`src/rtl/pwm_pkg.sv`:
```
// Shared PWM definitions: duty width, full-scale default and the
// decoder state encoding used by pwm_duty_decoder and its consumers.
package pwm_pkg;

    localparam int DUTY_WIDTH = 11;
    localparam int PWM_MAX_VALUE_DEFAULT = 1200;

    typedef enum logic [2:0] {
        SEEK,
        HIGH,
        LOW,
        STUCK_HIGH,
        STUCK_LOW
    } pwm_dec_state_t;

    function automatic logic [DUTY_WIDTH-1:0] sat_duty(
        input int unsigned cnt,
        input int unsigned max_val
    );
        if (cnt > max_val)
            return DUTY_WIDTH'(max_val);
        return DUTY_WIDTH'(cnt);
    endfunction

endpackage

```
`src/rtl/sync_edge_detect.sv`:
```
// Synchronizes an async input and produces registered level/rise/fall.
// Ports: clk, rst (sync, active-high), din in; lvl, rise, fall out.
module sync_edge_detect #(
    parameter int SYNC_STAGES = 2
) (
    input  logic clk,
    input  logic rst,
    input  logic din,
    output logic lvl,
    output logic rise,
    output logic fall
);

    logic [SYNC_STAGES-1:0] sync_q;
    logic [SYNC_STAGES:0]   fill_q;
    logic                   lvl_q;
    logic                   rise_q;
    logic                   fall_q;
    logic                   sync_out;
    logic                   armed;

    assign sync_out = sync_q[SYNC_STAGES-1];

    // Strobes stay blanked until the synchronizer and the level flop
    // both hold real samples, so leaving reset never looks like an edge.
    assign armed = fill_q[SYNC_STAGES];

    always_ff @(posedge clk) begin
        if (rst) begin
            sync_q <= '0;
            fill_q <= '0;
            lvl_q  <= 1'b0;
            rise_q <= 1'b0;
            fall_q <= 1'b0;
        end else begin
            sync_q <= {sync_q[SYNC_STAGES-2:0], din};
            fill_q <= {fill_q[SYNC_STAGES-1:0], 1'b1};
            lvl_q  <= sync_out;
            rise_q <= armed & sync_out & ~lvl_q;
            fall_q <= armed & ~sync_out & lvl_q;
        end
    end

    assign lvl  = lvl_q;
    assign rise = rise_q;
    assign fall = fall_q;

endmodule

```
`src/rtl/pwm_duty_decoder.sv`:
```
// Measures PWM high time and period, publishing once per period, with
// stuck-high/stuck-low detection.
// Ports: clk, rst (sync, active-high), pwm_in (async) in;
//        measured_duty, measured_period, sample_valid,
//        stuck_high, stuck_low out (all registered).
module pwm_duty_decoder
    import pwm_pkg::*;
#(
    parameter int PWM_MAX_VALUE  = PWM_MAX_VALUE_DEFAULT,
    parameter int TIMEOUT_CYCLES = 2400,
    parameter int SYNC_STAGES    = 2,
    parameter int PERIOD_WIDTH   = 13
) (
    input  logic                    clk,
    input  logic                    rst,
    input  logic                    pwm_in,
    output logic [DUTY_WIDTH-1:0]   measured_duty,
    output logic [PERIOD_WIDTH-1:0] measured_period,
    output logic                    sample_valid,
    output logic                    stuck_high,
    output logic                    stuck_low
);

    localparam int CNT_W = $clog2(TIMEOUT_CYCLES + 1);
    localparam logic [CNT_W-1:0] TIMEOUT = CNT_W'(TIMEOUT_CYCLES);
    localparam logic [CNT_W-1:0] ONE     = CNT_W'(1);
    localparam logic [DUTY_WIDTH-1:0] FULL_DUTY =
        DUTY_WIDTH'(PWM_MAX_VALUE);

    logic lvl;
    logic rise;
    logic fall;

    sync_edge_detect #(
        .SYNC_STAGES(SYNC_STAGES)
    ) u_sync (
        .clk  (clk),
        .rst  (rst),
        .din  (pwm_in),
        .lvl  (lvl),
        .rise (rise),
        .fall (fall)
    );

    pwm_dec_state_t   state;
    logic [CNT_W-1:0] high_cnt;
    logic [CNT_W-1:0] low_cnt;

    logic [PERIOD_WIDTH-1:0] period_sum;
    logic [DUTY_WIDTH-1:0]   duty_sat;

    // Both counts are bounded by TIMEOUT, so the sum fits by construction.
    assign period_sum = PERIOD_WIDTH'(high_cnt) + PERIOD_WIDTH'(low_cnt);
    assign duty_sat   = sat_duty(32'(high_cnt), PWM_MAX_VALUE);

    always_ff @(posedge clk) begin
        if (rst) begin
            state           <= SEEK;
            high_cnt        <= '0;
            low_cnt         <= '0;
            measured_duty   <= '0;
            measured_period <= '0;
            sample_valid    <= 1'b0;
            stuck_high      <= 1'b0;
            stuck_low       <= 1'b0;
        end else begin
            sample_valid <= 1'b0;
            unique case (state)
                SEEK: begin
                    // First rise only starts a measurement; no publish.
                    if (rise) begin
                        state    <= HIGH;
                        high_cnt <= ONE;
                    end else if (low_cnt >= TIMEOUT) begin
                        state           <= STUCK_LOW;
                        stuck_low       <= 1'b1;
                        measured_duty   <= '0;
                        measured_period <= '0;
                        sample_valid    <= 1'b1;
                    end else if (!lvl) begin
                        low_cnt <= low_cnt + ONE;
                    end
                end
                HIGH: begin
                    if (fall) begin
                        state   <= LOW;
                        low_cnt <= ONE;
                    end else if (high_cnt >= TIMEOUT) begin
                        state           <= STUCK_HIGH;
                        stuck_high      <= 1'b1;
                        measured_duty   <= FULL_DUTY;
                        measured_period <= '0;
                        sample_valid    <= 1'b1;
                    end else begin
                        high_cnt <= high_cnt + ONE;
                    end
                end
                LOW: begin
                    if (rise) begin
                        state           <= HIGH;
                        high_cnt        <= ONE;
                        measured_duty   <= duty_sat;
                        measured_period <= period_sum;
                        sample_valid    <= 1'b1;
                    end else if (low_cnt >= TIMEOUT) begin
                        state           <= STUCK_LOW;
                        stuck_low       <= 1'b1;
                        measured_duty   <= '0;
                        measured_period <= '0;
                        sample_valid    <= 1'b1;
                    end else begin
                        low_cnt <= low_cnt + ONE;
                    end
                end
                STUCK_HIGH: begin
                    if (fall) begin
                        state      <= LOW;
                        low_cnt    <= ONE;
                        stuck_high <= 1'b0;
                    end
                end
                STUCK_LOW: begin
                    if (rise) begin
                        state     <= HIGH;
                        high_cnt  <= ONE;
                        stuck_low <= 1'b0;
                    end
                end
                default: begin
                    state <= SEEK;
                end
            endcase
        end
    end

endmodule

```
`config.mk`:
```
export PLATFORM = ihp-sg13g2
export DESIGN_NAME = pwm_duty_decoder
export DESIGN_NICKNAME = d
export VERILOG_FILES = /design/src/rtl/pwm_pkg.sv /design/src/rtl/sync_edge_detect.sv /design/src/rtl/pwm_duty_decoder.sv
export SDC_FILE = /design/constraint.sdc
export NUM_CORES = 1
export LEC_CHECK = 0
export ABC_AREA = 1
export BUFFER_PORTS_ARGS = -buffer_cell sg13g2_buf_4
export CAP_MARGIN = 20
export CELL_PAD_IN_SITES_DETAIL_PLACEMENT = 1
export CELL_PAD_IN_SITES_GLOBAL_PLACEMENT = 2
export CORE_MARGIN = 20
export CORE_UTILIZATION = 38
export DETAILED_ROUTE_END_ITERATION = 7
export PLACE_DENSITY = 0.84
export SYNTH_ARGS = -nofsm -noshare
export SYNTH_HDL_FRONTEND = slang
export SYNTH_HIERARCHICAL = 1
export SYNTH_SLANG_ARGS = --single-unit
export TNS_END_PERCENT = 50
```
`constraint.sdc`:
```
create_clock -name clk -period 1.9 [get_ports clk]
set_clock_uncertainty 0.05 [all_clocks]
set_input_delay 0.095 -clock clk [delete_from_list [all_inputs] [get_ports clk]]
set_output_delay 0.095 -clock clk [all_outputs]
set_load 0.01 [all_outputs]
```
==> results of run 1 <==
==> placed cells by master (no fill, tap or decap), drive strengths merged, types with 3 or more instances in the layout <==
cell type  netlist  routed
inv             60      62
o21ai           20      20
nor3            19      19
a22oi            9       9
and3             3       3
xor2             5       5
buf              8      68
nor2            57      57
nor2b           11      11
tiehi            2      62
a21oi           50      50
nand2b           6       6
nand2           89      89
nand3b           6       6
nand3           13      13
dfrbpq          62      62
==> timing repair <==
action                     in CTS  in global routing
setup endpoints to repair       0                  2
resized for setup               0                  1
hold endpoints to repair        5                  0
hold buffers                    2                  0
==> logic make-up (layout without fill, tap and decap cells) <==
group | Yosys count | in the layout
compound gates | 82 | 82
xor+xnor | 6 | 6
buf+inv | 68 | 132
flops | 62 | 62
other cells | 2 | 62
simple gates | 207 | 207
==> layer usage <==
metal,routed length (µm),global-route usage,vias up,part of all wire
Metal3,5470,0.101,28,0.43
Metal1,-,-,1609,-
Metal5,0,0,-,0
Metal2,6920,0.166,1344,0.55
Metal4,295,0.00275,0,0.023
==> power breakdown <==
group / internal [W] / switching, W
sequential: 0.00181 / 0.0000220
clock: 0.000637 / 0.000379
combinational: 0.0000606 / 0.000118
total: 0.00251 / 0.000519
==> layout make-up <==
cell class | count | area [µm²] | area share
Clock buffer | 17 | 392 | 0.0526
Clock inverter | 2 | 10.9 | 0.00146
Inverter | 60 | 336 | 0.0450
Multi-Input combinational cell | 295 | 2610 | 0.351
Sequential cell | 62 | 3040 | 0.408
Tie cell | 62 | 450 | 0.0604
Timing Repair Buffer | 53 | 613 | 0.0823
==> cell usage after synthesis <==
library cell	n	share of area
nor3_1	19	0.028
nand3_1	13	0.019
nand2b_2	3	0.0072
buf_2	2	0.0030
nand2_1	72	0.086
a221oi_1	1	0.0024
nor2_1	55	0.066
xnor2_1	1	0.0024
buf_1	6	0.0072
nor2_2	2	0.0036
a21oi_2	3	0.0072
nor4_1	1	0.0018
a21oi_1	47	0.070
nor2b_1	11	0.016
o21ai_1	20	0.030
inv_4	1	0.0018
xor2_1	5	0.012
inv_2	2	0.0024
a21o_1	2	0.0042
dfrbpq_1	62	0.50
nand2_2	17	0.031
and3_1	3	0.0063
tiehi	2	0.0024
inv_1	57	0.051
nand4_1	2	0.0036
nand3b_1	6	0.013
nand2b_1	3	0.0045
a22oi_1	9	0.016
==> path summary, 6_finish.rpt <==
| check | start | to | slack [ns] | cells past startpoint |
|---|---|---|---|---|
| worst max-delay path | low_cnt[0] | measured_period[12] | 0.18 | 18 |
| worst min-delay path | u_sync/fill_q[0] | u_sync/fill_q[1] | 0.21 | 1 |
| worst max register to register | low_cnt[0] | measured_period[12] | 0.18 | 18 |
| worst min register to register | u_sync/fill_q[0] | u_sync/fill_q[1] | 0.21 | 1 |
==> registers in the layout, indices dropped and copies added (netlist names), 2 cells and up <==
name and flops:
high_cnt 12, low_cnt 12, measured_duty 11, measured_period 13, state 3, u_sync/fill_q 3, u_sync/sync_q 2
==> worst max-delay path: cells and delay by family (launching register included) <==
kind            cells  cell delay [ns]
simple gates       14             0.95
buf+inv             1             0.04
compound gates      3             0.32
flops               1             0.24
==> stage by stage <==
stage          instances  utilization  setup slack (ns)
3_3_place_gp         530        0.461             0.202
4_1_cts              551        0.490             0.147
2_1_floorplan        487            -             0.364
3_5_place_dp         530        0.461             0.161
5_1_grt              551        0.490           0.00596
6_report             551        0.490             0.175
==> impl_metrics.ini, run 1 <==
[die]
io_pins = 30
dieArea_mm2 = 0.0277
start_util = 0.398
coreArea_mm2 = 0.0152
fp.dieH_um = 166
rows = 32
die_w_um = 166
tap_cells = 0

[setup_path]
startpoint_type = flop
slowest_stage = dfrbpq_1
path_class = flop to flop
endpoint_kind = flop
critPathArrivalTime_ns = 1.88
crit_chain = nand2_2, o21ai_1, nand2_2, nand2_2, nand2_2, nand2_2, nand2_2, nand2_2, inv_2, a21oi_2, nand2b_2, nand3_1, nand3_1, nand2b_2, nand3b_1, nand2b_2, nand2_2, a21oi_2
crit_top_cell = nand2_2
slowest_delay_ns = 0.24
path_max_fanout = 6
required_ns = 2.06

[yosys]
synth_seq_cells = 62
yosysWarnings = 4
synth_xor_area_frac = 0.0144
synthCells = 427
netlist_area_mm2 = 0.00606
syn_avg_cell_area_um2 = 14.2
synth_compound_area_frac = 0.130
synth-simple-area-share = 0.286
synth_comb_area_leader = simple AND/OR/NAND/NOR gates
synthDistinctLibCells = 28
muxShareOfSynthArea = 0
ys_seq_area_frac = 0.501

[placement]
io_buffers = 29
hpwl_um = 10100
dpl_cell_area_mm2 = 0.00702
gp_congestion = 0.490

[min_path]
hold_path.class = flop to flop

[timing]
final_hold_viol_count = 0
max_freq_mhz = 580
fin_crit_sh = 0.908
drv_fanout = 1
hold_slack_ns = 0.207
slew_headroom = 0.887
tns_ns = 0
worst_pin_slew_ns = 0.282
grt_setup_unrepaired = no
setup_violations = 0
maxSlewViolCount = 0
layout_min_cycle_time_ns = 1.72

[cts]
root_buffer = buf_4
clockBufferDepth = 2
cts_inserted_buffers = 17
cts_tree = built
post_cts.repair.setup_buffers = 0
cts.sinks = 62
htree_levels = 4
clk_latency_ns = 0.34
path_clk_slew_ns = 0.03

[routing]
first_pass_iters = 4
wl_um = 12700
routedWlPerCell_um = 23.0
drc = 0
ant_nets = 0
via_per_inst = 5.41
drt_iter0_drc = 120
vias = 2981

[grt]
antenna_found_initial = 0
grt_max_degree = 17
globalRouteOverflowTotal = 0
grt_pass1_vias = 3137
grt_use_total = 0.0653
grt_pass1_wl_um = 20600

[finish]
design_area_mm2 = 0.00745
n_antenna_cell = 0
drive_gt1_frac = 0.136
area_delta_synth_final_pct = 23.0
num-fill-cells = 1106
final_nets = 554

[pwr]
finalPower_w = 0.00303
leakagePower_nw = 463
ir_drop_v = 0.00716
power_density_mw_per_mm2 = 406

[status]
violations = fanout limit
status = finished with violations

[flow_run]
drv_cap = 0
Note: power is estimated with default switching activity, not from simulation.
==> inputs of run 2 (changes only) <==
--- a/config.mk
+++ b/config.mk
@@ -13,7 +13,7 @@
 export CORE_MARGIN = 20
 export CORE_UTILIZATION = 38
 export DETAILED_ROUTE_END_ITERATION = 7
-export PLACE_DENSITY = 0.84
+export PLACE_DENSITY = 0.83
 export SYNTH_ARGS = -nofsm -noshare
 export SYNTH_HDL_FRONTEND = slang
 export SYNTH_HIERARCHICAL = 1
==> run 2 against run 1 <==
Sequential share of layout area is 0.26 points lower; critical path type unchanged; the run still ends with fanout limit unresolved; flip-flop and latch count unchanged; largest power group unchanged; routed wire length decreased by 1.0%; count of clock-buffer cells in the layout is the same; clock power is essentially flat; core utilization rose by 0.35 points; global-route usage decreased by 0.095 points; first-iteration DRC count increased by 19%; sequential power hardly changed; non-clock buffer count rose by 6.
==> impl_metrics.ini, run 2 (synthesis results as in run 1) <==
[status]
status = finished with violations
violations = fanout limit

[setup_path]
required_ns = 2.06
regToRegSetupSlack_ns = 0.22
startpoint = high_cnt[1]
startpoint_type = flop
r2r_end = measured_period[12]
r2r-start = high_cnt[1]
path_max_fanout = 6
worstRegToRegCells = 18
endpoint_kind = flop
path_class = flop to flop
critPathArrivalTime_ns = 1.84

[cts]
path_clk_slew_ns = 0.03
cts_inserted_buffers = 17
cts.sinks = 62
cts_tree = built
clockBufferDepth = 2
root_buffer = buf_4
htree_levels = 4
clk_latency_ns = 0.34

[die]
coreArea_mm2 = 0.0152
dieArea_mm2 = 0.0277
fp.dieH_um = 166
tap_cells = 0
die_w_um = 166
start_util = 0.398
io_pins = 30
rows = 32

[routing]
wl_um = 12600
vias = 2951
via_per_inst = 5.30
drt_iter0_drc = 143
routedWlPerCell_um = 22.5
first_pass_iters = 4
ant_nets = 0
drc = 0

[min_path]
holdPathEnd = u_sync/fill_q[2]
hold_path.class = flop to flop
whs_path_depth = 1
hold_start = u_sync/fill_q[1]

[finish]
final_common_cell = nand2_1
num-fill-cells = 1107
largest-register = measured_period
largest_reg_flops = 13
drive_gt1_frac = 0.138
area_delta_synth_final_pct = 23.8
n_antenna_cell = 0
final_cell_mix = 72 x nand2_1, 62 x tiehi, 60 x dfrbpq_1
largestRegisters = measured_period: 13 flops, high_cnt: 12 flops, low_cnt: 12 flops
final_nets = 560

[timing]
maxSlewViolCount = 0
slew_headroom = 0.889
fin_crit_sh = 0.883
max_freq_mhz = 596
setup_violations = 0
setup_ws_ns = 0.222
layout_min_cycle_time_ns = 1.68
worst_pin_slew_ns = 0.277
grt_setup_unrepaired = no
tns_ns = 0
drv_fanout = 1
final_hold_viol_count = 0

[placement]
gp_congestion = 0.494
io_buffers = 29
hpwl_um = 10100
place_ws_ns = 0.165

[grt]
antenna_found_initial = 0
globalRouteOverflowTotal = 0
grt_pass1_wl_um = 20200
grt_max_degree = 17
grt_pass1_vias = 3154
grt_use_total = 0.0643

[pwr]
leakagePower_nw = 462
ir_drop_v = 0.00675
power_density_mw_per_mm2 = 402

[flow_run]
drv_cap = 0
run 2: changes by cell type in the layout (fill, tap and decap cells not counted), sizes merged:
cell,previous run,this run
buf,68,74
run 2: timing repair:
| item | CTS | global route |
|---|---|---|
| endpoints found under the hold margin | 7 | 0 |
| setup endpoints to repair | 0 | 3 |
| setup buffers | 0 | 2 |
| resized for setup | 0 | 2 |
| hold buffers | 2 | 0 |
run 2: worst max path at each step:
stage,to,cells past startpoint
floorplan,measured_period[11],19
global placement,measured_period[12],18
detailed placement,measured_period[12],18
CTS,measured_period[12],18
global route,measured_period[12],18
finish,measured_period[12],18
run 2: cell type report:
cell class | count | area (µm²) | share of cell area
Clock buffer | 17 | 392 | 0.0522
Clock inverter | 2 | 10.9 | 0.00145
Inverter | 60 | 336 | 0.0447
Multi-Input combinational cell | 295 | 2610 | 0.348
Sequential cell | 62 | 3040 | 0.405
Tie cell | 62 | 450 | 0.0599
Timing Repair Buffer | 59 | 664 | 0.0885
run 2: stage by stage:
step	area, µm²	hold slack, ns	std cells	util	power (W)
floorplan	6500	0.0978	487	-	0.00195
global placement	7050	0.200	534	0.464	0.00202
detailed placement	7050	0.201	534	0.464	0.00203
CTS	7490	0.211	555	0.492	0.00305
global route	7510	0.215	557	0.493	0.00313
finish	7510	0.210	557	0.493	0.00302
run 2: power breakdown:
part	switching, W	total (W)	internal [W]
clock	0.000369	0.00101	0.000637
combinational	0.000116	0.000180	0.0000631
sequential	0.0000215	0.00183	0.00181
total	0.000507	0.00302	0.00251
run 2: routing by layer:
layer / vias up / wire (µm) / GRT usage
Metal1: 1619 / - / -
Metal2: 1318 / 7030 / 0.167
Metal3: 14 / 5450 / 0.0983
Metal4: 0 / 78 / 0
Metal5: - / 0 / 0
run 2: critical path: stages (launching register included):
cell and delay, ns:
dfrbpq_1 0.24, nor2_1 0.07, o21ai_1 0.18, nand2_2 0.08, nand2_2 0.05, nand2_2 0.05, nand2_2 0.05, nand2_2 0.05
nand2_2 0.05, inv_2 0.04, a21oi_2 0.07, nand2b_2 0.06, nand3_1 0.06, nand3_1 0.12, nand2b_2 0.06, nand3b_1 0.13
nand2b_2 0.05, nand2_2 0.05, a21oi_2 0.05
==> inputs of run 3 (changes only) <==
--- a/config.mk
+++ b/config.mk
@@ -13,6 +13,7 @@
 export CORE_MARGIN = 20
 export CORE_UTILIZATION = 38
 export DETAILED_ROUTE_END_ITERATION = 7
+export MAX_ROUTING_LAYER = Metal4
 export PLACE_DENSITY = 0.83
 export SYNTH_ARGS = -nofsm -noshare
 export SYNTH_HDL_FRONTEND = slang
==> run 3 against run 2 <==
Combinational power is essentially flat; total power hardly changed; critical endpoint unchanged; non-clock buffer count unchanged; routed wire length is 0.18% higher; cell count unchanged; highest routed layer unchanged; via count is essentially flat; design area unchanged; maximum frequency about the same; flip-flop and latch count stayed put; the run still ends with fanout limit unresolved; worst setup slack got worse by 0.0013 ns; worst hold slack got worse by 0.0013 ns; count of clock-buffer cells in the layout unchanged.
==> impl_metrics.ini, run 3 (synthesis results as in run 1) <==
[timing]
layout_min_cycle_time_ns = 1.68
grt_setup_unrepaired = no
hold_slack_ns = 0.209
slew_headroom = 0.890
tns_ns = 0
final_hold_viol_count = 0
max_freq_mhz = 595
maxSlewViolCount = 0
fin_crit_sh = 0.884
setup_violations = 0
worst_pin_slew_ns = 0.277
drv_fanout = 1
setup_ws_ns = 0.221

[die]
start_util = 0.398
rows = 32
dieArea_mm2 = 0.0277
die_w_um = 166
io_pins = 30
fp.dieH_um = 166
tap_cells = 0
coreArea_mm2 = 0.0152

[status]
violations = fanout limit
status = finished with violations

[routing]
ant_nets = 0
via_per_inst = 5.29
drt_iter0_drc = 128
drc = 0
first_pass_iters = 4
routedWlPerCell_um = 22.6
vias = 2949
wl_um = 12600

[min_path]
hold_start = u_sync/fill_q[1]
whs_path_depth = 1
holdPathEnd = u_sync/fill_q[2]
hold_path.class = flop to flop

[finish]
design_area_mm2 = 0.00751
largest_reg_flops = 13
n_antenna_cell = 0
final_common_cell = nand2_1
largest-register = measured_period
final_cell_mix = 72 x nand2_1, 62 x tiehi, 60 x dfrbpq_1
drive_gt1_frac = 0.138
num-fill-cells = 1107
final_nets = 560
area_delta_synth_final_pct = 23.8
largestRegisters = measured_period: 13 flops, high_cnt: 12 flops, low_cnt: 12 flops

[placement]
dpl_cell_area_mm2 = 0.00705
gp_congestion = 0.610
io_buffers = 29
place_ws_ns = 0.165
hpwl_um = 10100

[cts]
htree_levels = 4
cts_tree = built
clk_latency_ns = 0.34
root_buffer = buf_4
path_clk_slew_ns = 0.03
cts_inserted_buffers = 17
clockBufferDepth = 2
cts.sinks = 62

[grt]
antenna_found_initial = 0
grt_max_degree = 17
grt_pass1_vias = 3166
globalRouteOverflowTotal = 0
grt_pass1_wl_um = 20300
grt_use_total = 0.0895

[setup_path]
required_ns = 2.06
startpoint_type = flop
path_max_fanout = 6
path_class = flop to flop
r2r-start = high_cnt[1]
endpoint_kind = flop
critPathArrivalTime_ns = 1.84
r2r_end = measured_period[12]
regToRegSetupSlack_ns = 0.22
worstRegToRegCells = 18

[pwr]
power_density_mw_per_mm2 = 402
finalPower_w = 0.00302
leakagePower_nw = 462
ir_drop_v = 0.00675

[flow_run]
drv_cap = 0
==> run 3: cell counts in the layout (fill, tap and decap cells not counted) <==
No cell type changed its count.
==> run 3: per-stage QoR <==
| stage | utilization | std cells |
|---|---|---|
| 2_1_floorplan | - | 487 |
| 6_report | 0.493 | 557 |
| 3_5_place_dp | 0.464 | 534 |
| 3_3_place_gp | 0.464 | 534 |
| 5_1_grt | 0.493 | 557 |
| 4_1_cts | 0.492 | 555 |
==> run 3: timing repair <==
item                                    4_1_cts  5_1_grt
resized for setup                             0        2
hold buffers                                  2        0
hold endpoints to repair                      7        0
setup buffers                                 0        2
endpoints found under the setup margin        0        3
==> run 3: layer usage <==
layer / share of wire / routed length (µm) / global-route usage / up-vias
Metal2: 0.56 / 7010 / 0.168 / 1309
Metal5: 0 / 0 / - / -
Metal4: 0.0097 / 122 / 0 / 0
Metal3: 0.43 / 5450 / 0.0979 / 23
Metal1: - / - / - / 1617
==> run 3: cell type report <==
cell class | count | area, µm² | area share
Timing Repair Buffer | 59 | 664 | 0.0885
Tie cell | 62 | 450 | 0.0599
Clock inverter | 2 | 10.9 | 0.00145
Inverter | 60 | 336 | 0.0447
Multi-Input combinational cell | 295 | 2610 | 0.348
Clock buffer | 17 | 392 | 0.0522
Sequential cell | 62 | 3040 | 0.405
==> run 3: report_power, final <==
| group | switching, W | internal (W) |
|---|---|---|
| clock | 0.000369 | 0.000637 |
| sequential | 0.0000217 | 0.00181 |
| combinational | 0.000116 | 0.0000631 |
| total | 0.000507 | 0.00251 |
==> run 3: worst max path at each step <==
| stage | startpoint | end | slack (ns) | cells past startpoint |
|---|---|---|---|---|
| floorplan | high_cnt[0] | measured_period[11] | 0.36 | 19 |
| global placement | high_cnt[0] | measured_period[12] | 0.24 | 18 |
| detailed placement | high_cnt[0] | measured_period[12] | 0.16 | 18 |
| CTS | high_cnt[0] | measured_period[12] | 0.15 | 18 |
| global route | high_cnt[0] | measured_period[12] | 0.02 | 18 |
| finish | high_cnt[1] | measured_period[12] | 0.22 | 18 |
==> run 3: critical path, stage by stage (launching register included) <==
cell	delay, ns
dfrbpq_1	0.24
nor2_1	0.07
o21ai_1	0.18
nand2_2	0.08
nand2_2	0.05
nand2_2	0.05
nand2_2	0.05
nand2_2	0.05
nand2_2	0.05
inv_2	0.04
a21oi_2	0.07
nand2b_2	0.06
nand3_1	0.06
nand3_1	0.12
nand2b_2	0.06
nand3b_1	0.12
nand2b_2	0.05
nand2_2	0.05
a21oi_2	0.05
